===== config.mk =====
export PLATFORM = ihp-sg13g2
export DESIGN_NAME = mem_stage_flat
export DESIGN_NICKNAME = d
export VERILOG_FILES = /design/src/rtl/mem_stage_if.sv /design/src/rtl/mem_stage.sv /design/src/flat_wrapper.sv
export SDC_FILE = /design/constraint.sdc
export NUM_CORES = 1
export LEC_CHECK = 0
export ABC_AREA = 1
export BUFFER_PORTS_ARGS = -buffer_cell sg13g2_buf_2
export CAP_MARGIN = 20
export CORE_MARGIN = 30
export CORE_UTILIZATION = 38
export CTS_CLUSTER_DIAMETER = 30
export DETAILED_ROUTE_END_ITERATION = 10
export GPL_ROUTABILITY_DRIVEN = 0
export PLACE_DENSITY = 0.8
export SLEW_MARGIN = 20
export SYNTH_ARGS = -nofsm -noshare
export SYNTH_HDL_FRONTEND = slang
export SYNTH_SLANG_ARGS = --single-unit
export TNS_END_PERCENT = 20

===== constraint.sdc =====
create_clock -name clk -period 0.8 [get_ports clk]
set_input_delay 0.16 -clock clk [delete_from_list [all_inputs] [get_ports clk]]
set_output_delay 0.16 -clock clk [all_outputs]
set_load 0.005 [all_outputs]

===== src/rtl/mem_stage_if.sv =====
// Data-memory bus between the MEM pipeline stage (master) and the data memory (slave).
interface mem_stage_if;
  localparam int unsigned XLEN = 32;

  logic            mem_req;
  logic            mem_we;
  logic [XLEN-1:0] mem_addr;
  logic [XLEN-1:0] mem_wdata;
  logic [XLEN-1:0] mem_rdata;
  logic            mem_ack;

  modport master (
    output mem_req, mem_we, mem_addr, mem_wdata,
    input  mem_rdata, mem_ack
  );

  modport slave (
    input  mem_req, mem_we, mem_addr, mem_wdata,
    output mem_rdata, mem_ack
  );
endinterface


===== src/rtl/mem_stage.sv =====
// MEM pipeline stage: issues data-memory transfers, stalls upstream until ack, feeds MEM/WB.
// Optional feature: define MEM_TIMEOUT_EN to abandon a transfer after 255 un-acked ACCESS cycles.
module mem_stage (
  input  logic        clk,
  input  logic        rst,
  input  logic        WB_EN_IN,
  input  logic        MEM_R_EN_IN,
  input  logic        MEM_W_EN_IN,
  input  logic [31:0] PCIn,
  input  logic [31:0] ALUResIn,
  input  logic [31:0] STValIn,
  input  logic [4:0]  destIn,
  mem_stage_if.master mem,
  output logic        freeze,
  output logic        WB_EN,
  output logic        MEM_R_EN,
  output logic [4:0]  dest,
  output logic [31:0] PC,
  output logic [31:0] ALURes,
  output logic [31:0] MemRes,
  output logic        timeout_err
);

  localparam int unsigned XLEN  = 32;
  localparam int unsigned REG_W = 5;

  typedef enum logic [0:0] {
    IDLE   = 1'b0,
    ACCESS = 1'b1
  } state_t;

  state_t          state;
  logic            pending_c;
  logic            advance_c;
  logic            wb_en_c;
  logic [XLEN-1:0] mem_res_c;
  logic            timeout_hit_c;

`ifdef MEM_TIMEOUT_EN
  localparam int unsigned    TO_W     = 8;
  localparam logic [TO_W-1:0] TO_LIMIT = '1;

  logic [TO_W-1:0] to_cnt;

  assign timeout_hit_c = (state == ACCESS) && !mem.mem_ack && (to_cnt == TO_LIMIT);

  // Counts un-acked ACCESS cycles; held at zero outside ACCESS so each entry starts fresh.
  always_ff @(posedge clk) begin
    if (rst) begin
      to_cnt <= '0;
    end else if (state != ACCESS) begin
      to_cnt <= '0;
    end else if (!mem.mem_ack) begin
      to_cnt <= to_cnt + TO_W'(1);
    end
  end

  always_ff @(posedge clk) begin
    if (rst) begin
      timeout_err <= 1'b0;
    end else if (timeout_hit_c) begin
      timeout_err <= 1'b1;
    end
  end
`else
  assign timeout_hit_c = 1'b0;
  assign timeout_err   = 1'b0;
`endif

  // Decide whether the MEM/WB register takes the current op or a bubble this cycle.
  always_comb begin
    pending_c = MEM_R_EN_IN | MEM_W_EN_IN;
    advance_c = 1'b0;
    wb_en_c   = WB_EN_IN;
    mem_res_c = '0;
    case (state)
      IDLE: begin
        advance_c = !pending_c;
      end
      ACCESS: begin
        if (mem.mem_ack) begin
          advance_c = 1'b1;
          if (MEM_R_EN_IN) begin
            mem_res_c = mem.mem_rdata;
          end
        end else if (timeout_hit_c) begin
          advance_c = 1'b1;
          wb_en_c   = 1'b0;
        end
      end
      default: begin
        advance_c = 1'b0;
      end
    endcase
  end

  assign freeze = !rst && !advance_c;

  // A read wins over a simultaneous write, so the write strobe is masked by the read bit.
  assign mem.mem_req   = (state == ACCESS);
  assign mem.mem_we    = (state == ACCESS) && MEM_W_EN_IN && !MEM_R_EN_IN;
  assign mem.mem_addr  = {ALUResIn[XLEN-1:2], 2'b00};
  assign mem.mem_wdata = STValIn;

  always_ff @(posedge clk) begin
    if (rst) begin
      state    <= IDLE;
      WB_EN    <= 1'b0;
      MEM_R_EN <= 1'b0;
      dest     <= '0;
      PC       <= '0;
      ALURes   <= '0;
      MemRes   <= '0;
    end else begin
      case (state)
        IDLE: begin
          if (pending_c) begin
            state <= ACCESS;
          end
        end
        ACCESS: begin
          if (advance_c) begin
            state <= IDLE;
          end
        end
        default: begin
          state <= IDLE;
        end
      endcase

      if (advance_c) begin
        WB_EN    <= wb_en_c;
        MEM_R_EN <= MEM_R_EN_IN;
        dest     <= destIn;
        PC       <= PCIn;
        ALURes   <= ALUResIn;
        MemRes   <= mem_res_c;
      end else begin
        WB_EN    <= 1'b0;
        MEM_R_EN <= 1'b0;
        dest     <= REG_W'(0);
        PC       <= XLEN'(0);
        ALURes   <= XLEN'(0);
        MemRes   <= XLEN'(0);
      end
    end
  end

endmodule


===== src/flat_wrapper.sv =====
// flat-port wrapper written by rule: the top's interface ports become plain ports
module mem_stage_flat 
  (clk, rst, WB_EN_IN, MEM_R_EN_IN, MEM_W_EN_IN, PCIn, ALUResIn, STValIn, destIn, freeze, WB_EN, MEM_R_EN, dest, PC, ALURes, MemRes, timeout_err, mem_mem_req, mem_mem_we, mem_mem_addr, mem_mem_wdata, mem_mem_rdata, mem_mem_ack);
  mem_stage_if mem_i ();
  input  logic clk;
  input  logic rst;
  input  logic WB_EN_IN;
  input  logic MEM_R_EN_IN;
  input  logic MEM_W_EN_IN;
  input  logic [31:0] PCIn;
  input  logic [31:0] ALUResIn;
  input  logic [31:0] STValIn;
  input  logic [4:0] destIn;
  output logic freeze;
  output logic WB_EN;
  output logic MEM_R_EN;
  output logic [4:0] dest;
  output logic [31:0] PC;
  output logic [31:0] ALURes;
  output logic [31:0] MemRes;
  output logic timeout_err;
  output wire logic [$bits(mem_i.mem_req)-1:0] mem_mem_req;
  output wire logic [$bits(mem_i.mem_we)-1:0] mem_mem_we;
  output wire logic [$bits(mem_i.mem_addr)-1:0] mem_mem_addr;
  output wire logic [$bits(mem_i.mem_wdata)-1:0] mem_mem_wdata;
  input wire logic [$bits(mem_i.mem_rdata)-1:0] mem_mem_rdata;
  input wire logic [$bits(mem_i.mem_ack)-1:0] mem_mem_ack;
  assign mem_mem_req = mem_i.mem_req;
  assign mem_mem_we = mem_i.mem_we;
  assign mem_mem_addr = mem_i.mem_addr;
  assign mem_mem_wdata = mem_i.mem_wdata;
  assign mem_i.mem_rdata = mem_mem_rdata;
  assign mem_i.mem_ack = mem_mem_ack;
  mem_stage u_core (.clk(clk), .rst(rst), .WB_EN_IN(WB_EN_IN), .MEM_R_EN_IN(MEM_R_EN_IN), .MEM_W_EN_IN(MEM_W_EN_IN), .PCIn(PCIn), .ALUResIn(ALUResIn), .STValIn(STValIn), .destIn(destIn), .mem(mem_i), .freeze(freeze), .WB_EN(WB_EN), .MEM_R_EN(MEM_R_EN), .dest(dest), .PC(PC), .ALURes(ALURes), .MemRes(MemRes), .timeout_err(timeout_err));
endmodule

==> impl_metrics.tcl, run 1 <==
set metrics [dict create \
    r2r_end "u_core.PC[6]" \
    post-route-worst-setup-slack_ns -0.1866 \
    p_per_area_mw_per_mm2 920.8 \
    nWellTaps 0 \
    synth_compound_area_frac 0 \
    reg2reg_slack_ns -0.16 \
    synth.area.top_cells "dfrbpq_1, nor2b_1, buf_1" \
    core_sq_mm 0.01772 \
    power_switching_mw 1.728 \
    period_share 1.233 \
    clockRootBuffer "buf_4" \
    netlist_area_sq_mm 0.006858 \
    crit_type "flop to primary output" \
    drtAntennaViolNets 0 \
    num_vias 3220 \
    yosysWarnings 1 \
    synthDistinctLibCells 15 \
    synth_xor_area_frac 0 \
    synth_comb_area_leader "simple AND/OR/NAND/NOR gates" \
    p_seq_frac 0.640 \
    min_to "u_core.mem.mem_req" \
    status "complete, but fails checks" \
    num_antenna_cells 0 \
    initialDrtViolationCount 142 \
    synth_sequential_area_ratio 0.7429 \
    r2r-start "u_core.mem.mem_req" \
    gr-total-overflow 0 \
    clock_sinks 104 \
    cts_inserted_buffers 17 \
    fin_nets 868 \
    grt_max_degree 17 \
    grt_pass1_wl_mm 31.40 \
    setup_viol 100 \
    min_period_ns 0.9866 \
    drive_gt1_frac 0.4585 \
    synth_top_cell_by_area "dfrbpq_1" \
    dr.pass1.iters 4 \
    wl_mm 23.92 \
    ys_ff_latch 104 \
    fin_skew_ns 0.006052 \
    ios 310 \
    area_delta_synth_final_pct 79.50 \
    post-route-drc-count 0 \
    violations "fanout limit, setup timing" \
    utilization 0.6948 \
    ir_drop_v 0.006529 \
    path_clk_slew_ns 0.04 \
    cp_data_required_time_ns 0.64 \
    portBuffers 242 \
    cp-end-kind "primary output" \
    synth_ff_type "dfrbpq_1" \
    synth_simple_gate_area_frac 0.1471 \
    hold_violations 0 \
    tightest_slew_ns 0.1889 \
    switching_share 0.1525 \
    rsz0062_at_grt "true" \
    cpPeakStageDelay_ns 0.22 \
    crit_start "u_core.mem.mem_req" \
    synthCells 296 \
    maxCapViolCount 0 \
    hp-start "mem_mem_ack" \
    power_frac_comb 0.111 \
    worstPathCellList "buf_8 -> and3_1 -> buf_2" \
    grt_use_total 0.08071 \
    cts_tree "built" \
    die_y_um 194.3 \
    drv_fanout 1 \
    synth_area_per_cell_sq_um 23.17 \
    p_int_mw 9.606 \
    reg2regPathDepth 9 \
    initial_core_util 0.3871 \
    hp-class "primary input to flop" \
    start_kind "flop" \
    min_path_cells 5 \
    grt_pass1_vias 3493 \
    fmax_ghz 1.014 \
    synth_top_area_frac 0.7429 \
    die_area_sq_mm 0.03777 \
    antenna_found_initial 0 \
    hpwl_mm 17.18 \
    avgViaCountPerCell 4.381 \
    leakagePower_nw 473.7 \
    timing.hold.ws_ns 0.1369 \
    rows 35 \
    drv_slew 0 \
    cts_max_level 4 \
    clock_path_buffers 2 \
    synth_mux_area_frac 0 \
    crit_fanout 3 \
    die_w_um 194.3 \
    wire_per_inst_um 32.54 \
    clkPwrFrac 0.249 \
    arrival_ns 0.83 \
    clock_latency_ns 0.33 \
    cp_slowest_cell "dfrbpq_2" \
    max_slew_margin 0.9247 \
]
## registers in the layout, summed over array words and instances (netlist names)
signal	count
u_core.ALURes	32
u_core.MEM_R_EN	1
u_core.MemRes	32
u_core.PC	32
u_core.WB_EN	1
u_core.dest	5
u_core.mem.mem_req	1
## cell type report
class                      count  area, sq um
fill                         746         5407
clock inverter                 8        43.55
multi-input combinational    111         1150
tie                          107        776.6
inverter                       3        19.96
clock buffer                  17        391.9
timing repair buffer         385         4828
sequential                   104         5100
## worst max-delay path by stage
stage | slack, ns | endpoint | cells past startpoint
after detailed placement | -0.28 | u_core.PC[7] | 9
after global routing | -0.24 | mem_mem_we | 3
after floorplan | 0.007 | u_core.MemRes[10] | 4
after global placement | -0.20 | u_core.PC[7] | 9
final | -0.19 | mem_mem_we | 3
after CTS | -0.19 | mem_mem_we | 3
## power groups by stage
stage	Combinational (mW)	Sequential [mW]	Clock [mW]
finish	1.26	7.26	2.82
global route	1.34	7.26	3.08
CTS	1.10	7.25	2.90
detailed placement	0.689	7.33	0
global placement	0.675	7.33	0
floorplan	0.312	7.33	0
## placed cells by master (no fill, tap or decap), drive strengths merged, types with 3 or more instances in the layout
master and count:
nand2 4, dfrbpq 104, tiehi 104, nor2b 70, inv 11, tielo 3
dlygate4sd3 103, and2 32, buf 299, nor2 3
## what timing repair did
| action | 4_1_cts | 5_1_grt |
|---|---|---|
| hold endpoints to repair | 103 | 0 |
| setup buffers | 8 | 6 |
| hold buffers | 103 | 0 |
| pin swaps | 2 | 1 |
| resized for setup | 40 | 50 |
| setup endpoints to repair | 99 | 152 |
## layer usage
metal,wire (um),vias up,track usage
Metal1,-,1682,-
Metal2,14070,1462,0.2198
Metal3,9413,76,0.1123
Metal4,440,0,0.003483
Metal5,0,-,0
## logic make-up (layout without fill, tap and decap cells)
group / after synthesis / after routing
buffers and inverters: 79 / 413
and+or+nand+nor: 111 / 111
other: 2 / 107
DFF: 104 / 104
## through the flow
step | setup WS, ns | instance area (sq um) | total power, mW | TNS [ns] | cells
floorplan | 0.007325 | 7620 | 7.647 | 0 | 401
global placement | -0.1994 | 9462 | 8.001 | -12.32 | 594
detailed placement | -0.2818 | 9462 | 8.021 | -16.68 | 594
CTS | -0.1874 | 11920 | 11.25 | -10.12 | 730
global route | -0.2371 | 12310 | 11.68 | -16.62 | 735
finish | -0.1866 | 12310 | 11.34 | -10.83 | 735
## worst max-delay path, delay by kind of cell, from the launching register on
kind,cells,cell delay [ns]
flip-flops,1,0.22
AND/OR/NAND/NOR,1,0.11
buffers and inverters,2,0.16
## synth_stat cells, types with 2 or more instances
library cell,count
and2_1,32
buf_1,65
buf_8,10
dfrbpq_1,104
inv_1,2
nand2_1,3
nor2_1,3
nor2b_1,70
(Power assumes the default switching activity.)
==> run 2, diff against run 1 <==
--- a/config.mk
+++ b/config.mk
@@ -16,2 +16,3 @@
 export PLACE_DENSITY = 0.8
+export REMOVE_ABC_BUFFERS = 1
 export SLEW_MARGIN = 20
==> constraint.sdc (replaced) <==
create_clock -name clk -period 0.8 [get_ports clk]
set_input_delay 0 -clock clk [delete_from_list [all_inputs] [get_ports clk]]
set_output_delay 0 -clock clk [all_outputs]
set_load 0.005 [all_outputs]
==> impl_metrics.tcl, run 2 (synthesis results as in run 1) <==
set metrics [dict create \
    status "complete, but fails checks" \
    violations "fanout limit, setup timing" \
    rsz0062_at_grt "true" \
    layout.cells.non_filler 728 \
    cp-end-kind "primary output" \
    start_kind "flop" \
    tightest_slew_ns 0.1856 \
    die_area_sq_mm 0.03777 \
    grt_max_degree 17 \
    avgViaCountPerCell 4.462 \
    ios 310 \
    area_delta_synth_final_pct 76.08 \
    crit_fanout 4 \
    fin_tns_setup_ns -2.487 \
    setup_viol 98 \
    die_w_um 194.3 \
    wire_per_inst_um 35.09 \
    largestRegisters "u_core.ALURes: 32 flops, u_core.MemRes: 32 flops, u_core.PC: 32 flops" \
    clock_path_buffers 2 \
    antenna_found_initial 0 \
    clock_latency_ns 0.33 \
    path_clk_slew_ns 0.04 \
    cp_data_required_time_ns 0.80 \
    drive_gt1_frac 0.4464 \
    initialDrtViolationCount 126 \
    drv_slew 0 \
    max_slew_margin 0.9260 \
    top_usage_layer "Metal2" \
    drv_fanout 1 \
    cts_max_level 4 \
    p_per_area_mw_per_mm2 929.3 \
    initial_core_util 0.3871 \
    fin_area_sq_mm 0.01208 \
    ir_drop_v 0.01105 \
    post-route-drc-count 0 \
    r2r-start "u_core.mem.mem_req" \
    num_antenna_cells 0 \
    grt_use_total 0.08785 \
    crit_type "flop to primary output" \
    num_vias 3248 \
    layout_commonest_cell "buf_2" \
    post-route-worst-setup-slack_ns -0.07506 \
    grt_pass1_wl_mm 33.65 \
    die_y_um 194.3 \
    hold_violations 0 \
    crit_start "u_core.mem.mem_req" \
    grt_pass1_vias 3552 \
    leakagePower_nw 477.2 \
    layout_common_cells "buf_2, dlygate4sd3_1, tiehi" \
    use_metal2 0.2159 \
    rows 35 \
    grtUsagemetal3 0.1416 \
    arrival_ns 0.88 \
    maxCapViolCount 0 \
    cts_tree "built" \
    portBuffers 242 \
    nWellTaps 0 \
    fmax_ghz 1.143 \
    clock_sinks 104 \
    fin_nets 861 \
    clockRootBuffer "buf_4" \
    dpl_cell_area_sq_mm 0.009362 \
    fin_skew_ns 0.003015 \
    drt-metal2-wl_mm 13.53 \
    wl_mm 25.55 \
    dr.pass1.iters 4 \
    cts_inserted_buffers 17 \
    dr_wl_metal3_mm 11.57 \
    drtAntennaViolNets 0 \
    dp_cells 591 \
    period_share 1.094 \
    gr-total-overflow 0 \
    hpwl_mm 18.17 \
    min_period_ns 0.8751 \
    hp-start "STValIn[15]" \
    dr_wl_metal4_um 354 \
    core_sq_mm 0.01772 \
    hp-class "primary input to primary output" \
    utilization 0.6816 \
    grtUsagemetal4 0.002162 \
]
-- run 2: area by class of cell --
| type | instances | area (sq um) |
|---|---|---|
| inverter | 3 | 19.96 |
| timing repair buffer | 378 | 4605 |
| tie | 107 | 776.6 |
| fill | 769 | 5641 |
| clock inverter | 8 | 43.55 |
| sequential | 104 | 5097 |
| clock buffer | 17 | 391.9 |
| multi-input combinational | 111 | 1143 |
-- run 2: final timing paths --
| check | end | slack [ns] | depth (start not counted) |
|---|---|---|---|
| setup reg to reg | u_core.MemRes[17] | -0.06 | 6 |
| hold reg to reg | u_core.mem.mem_req | 0.54 | 5 |
| setup / recovery | freeze | -0.08 | 6 |
| hold / removal | mem_mem_wdata[15] | 0.00009 | 0 |
-- run 2: per-stage QoR --
step,hold WS [ns],setup WS [ns],power [mW]
floorplan,0,-0.6739,7.527
global placement,0.0003592,-0.07486,7.984
detailed placement,0.0003592,-0.1134,8.003
CTS,0.0003592,-0.08841,11.21
global route,0.0003667,-0.1544,11.56
finish,0.00009475,-0.07506,11.22
-- run 2: critical path, stage by stage (launching register included) --
cell and delay [ns]:
dfrbpq_2 0.20, inv_2 0.03, nand2_2 0.04, nand2_2 0.06, buf_2 0.09, nor2_2 0.05, buf_2 0.08
-- run 2: power breakdown --
part	total, mW	switching, mW	internal, mW
logic	1.19	0.415	0.775
clock network	2.77	1.24	1.54
registers	7.26	0.0311	7.23
-- run 2: what timing repair did --
| action | CTS | global route |
|---|---|---|
| pin swaps | 2 | 2 |
| resized for setup | 41 | 34 |
| setup buffers | 7 | 0 |
| endpoints found under the setup margin | 94 | 102 |
| hold endpoints to repair | 104 | 0 |
| hold buffers | 105 | 0 |
-- run 2: per-layer routing --
layer / up-vias / part of all wire
Metal1: 1675 / -
Metal3: 47 / 0.45
Metal5: - / 0.0036
Metal4: 6 / 0.014
Metal2: 1520 / 0.53
==> run 3, diff against run 2 <==
- ABC_AREA: 1 -> 0
- CORE_UTILIZATION: 38 -> 41
==> impl_metrics.tcl, run 3 <==
set metrics [dict create \
    cts_tree "built" \
    arrival_ns 0.87 \
    layout_commonest_cell "buf_2" \
    clockRootBuffer "buf_8" \
    nWellTaps 0 \
    ir_drop_v 0.01113 \
    wl_mm 27.08 \
    area_delta_synth_final_pct 62.65 \
    multiInputGateArea_sq_mm 0.002246 \
    dp_cells 722 \
    grt_max_degree 17 \
    drv_fanout 1 \
    violations "fanout limit, setup timing" \
    hpwl_mm 20.41 \
    crit_start "u_core.mem.mem_req" \
    cp_data_required_time_ns 0.80 \
    post-route-worst-setup-slack_ns -0.06523 \
    min_period_ns 0.8652 \
    utilization 0.6734 \
    synth.most_common_cell "dfrbpq_1" \
    status "complete, but fails checks" \
    initial_core_util 0.4140 \
    drive_gt1_frac 0.4778 \
    hold_violations 0 \
    timing.hold.ws_ns 0.000004206 \
    hp-class "primary input to primary output" \
    fin_area_sq_mm 0.01393 \
    r2r-start "u_core.mem.mem_req" \
    fmax_ghz 1.156 \
    num_vias 4132 \
    critPathTopFamily "simple AND/OR/NAND/NOR gates" \
    hp-start "STValIn[29]" \
    path_clk_slew_ns 0.03 \
    cts_inserted_buffers 17 \
    gr-total-overflow 0 \
    die_w_um 204.5 \
    cts_max_level 4 \
    crit_type "flop to primary output" \
    synth_top_cell_by_area "dfrbpq_1" \
    largestRegisters "u_core.ALURes: 32 flops, u_core.MemRes: 32 flops, u_core.PC: 32 flops" \
    fin_nets 989 \
    rows 38 \
    fin_skew_ns 0.004411 \
    cp-end-kind "primary output" \
    fin_tns_setup_ns -2.179 \
    p_total_mw 13.22 \
    crit_fanout 3 \
    num_antenna_cells 0 \
    leakagePower_nw 575.0 \
    worstPathCellList "or3_1 -> buf_8 -> and2_1 -> buf_2" \
    cp_slowest_cell "dfrbpq_2" \
    tightest_slew_ns 0.1666 \
    period_share 1.082 \
    dr.pass1.iters 4 \
    cpPeakStageDelay_ns 0.19 \
    fillers 882 \
    regArea_sq_mm 0.005097 \
    synthCells 415 \
    maxCapViolCount 0 \
    synth_ff_type "dfrbpq_1" \
    dpl_cell_area_sq_mm 0.01132 \
    rsz0062_at_grt "true" \
    drt-metal2-wl_mm 15.90 \
    wire_per_inst_um 31.64 \
    pre_cts_slack_ns 0.004285 \
    die_y_um 204.5 \
    drtAntennaViolNets 0 \
    die_area_sq_mm 0.04183 \
    layout.cells.non_filler 856 \
    post-route-drc-count 0 \
    synth_area_per_cell_sq_um 20.64 \
    synthDistinctLibCells 20 \
    clock_path_buffers 2 \
    setup_viol 74 \
    dr_wl_metal3_mm 9.603 \
    max_slew_margin 0.9336 \
    drv_slew 0 \
    portBuffers 242 \
    synth.area.top_cells "dfrbpq_1, a21oi_2, nand2b_1" \
    core_sq_mm 0.02068 \
    netlist_area_sq_mm 0.008564 \
    avgViaCountPerCell 4.827 \
    grt_pass1_wl_mm 37.42 \
    p_per_area_mw_per_mm2 949.0 \
    antenna_found_initial 0 \
    yosysWarnings 1 \
    clock_latency_ns 0.29 \
    clock_sinks 104 \
    synth_top_area_frac 0.5949 \
    start_kind "flop" \
    ios 310 \
    ys_top_cells_by_count "dfrbpq_1, buf_1, a21oi_2, nand2b_1, inv_1" \
    initialDrtViolationCount 234 \
    layout_common_cells "buf_2, dlygate4sd3_1, tiehi" \
    grt_use_total 0.08478 \
    dr_wl_metal4_um 854 \
    synth_sequential_area_ratio 0.5949 \
    ys_ff_latch 104 \
    critPathBufInv 2 \
    grt_pass1_vias 4351 \
]
-- run 3: final cells by class --
class                   instances  share of cell area
flip-flops and latches        104              0.3659
clock inverters                 8            0.003126
inverters                      33             0.01290
clock buffers                  17             0.05380
tie cells                     107             0.05575
multi-input cells             180              0.1613
repair buffers                407              0.3473
-- run 3: kinds of logic (layout without fill, tap and decap cells) --
logic type / after synthesis / in the layout / synth area share
flip-flops: 104 / 104 / 0.5949
AND/OR/NAND/NOR: 109 / 109 / 0.1419
AO/OA/AOI/OAI: 71 / 71 / 0.1197
buffers and inverters: 129 / 465 / 0.1417
other: 2 / 107 / 0.001695
-- run 3: timing repair --
item,CTS,global route
gates cloned,0,0
setup endpoints to repair,6,94
hold buffers,104,0
hold endpoints to repair,103,0
pin swaps,1,2
setup buffers,3,2
resized for setup,5,11
-- run 3: path summary, 6_finish.rpt --
path         slack (ns)                  to  depth (start not counted)
max               -0.07              freeze                          4
min            0.000004   mem_mem_wdata[29]                          0
max reg2reg       -0.06        u_core.PC[1]                          6
min reg2reg        0.50  u_core.mem.mem_req                          3
-- run 3: where the power goes --
part	internal [mW]	total [mW]	switching (mW)
combinational	0.819	1.43	0.607
sequential	7.24	7.27	0.0291
clock	3.02	4.52	1.50
total	11.1	13.2	2.14
-- run 3: metal layers --
layer | part of all wire | global-route usage | vias to the layer above
Metal1 | - | - | 2107
Metal2 | 0.59 | 0.2308 | 1912
Metal3 | 0.35 | 0.1104 | 101
Metal4 | 0.032 | 0.002631 | 12
Metal5 | 0.027 | 0.008401 | -
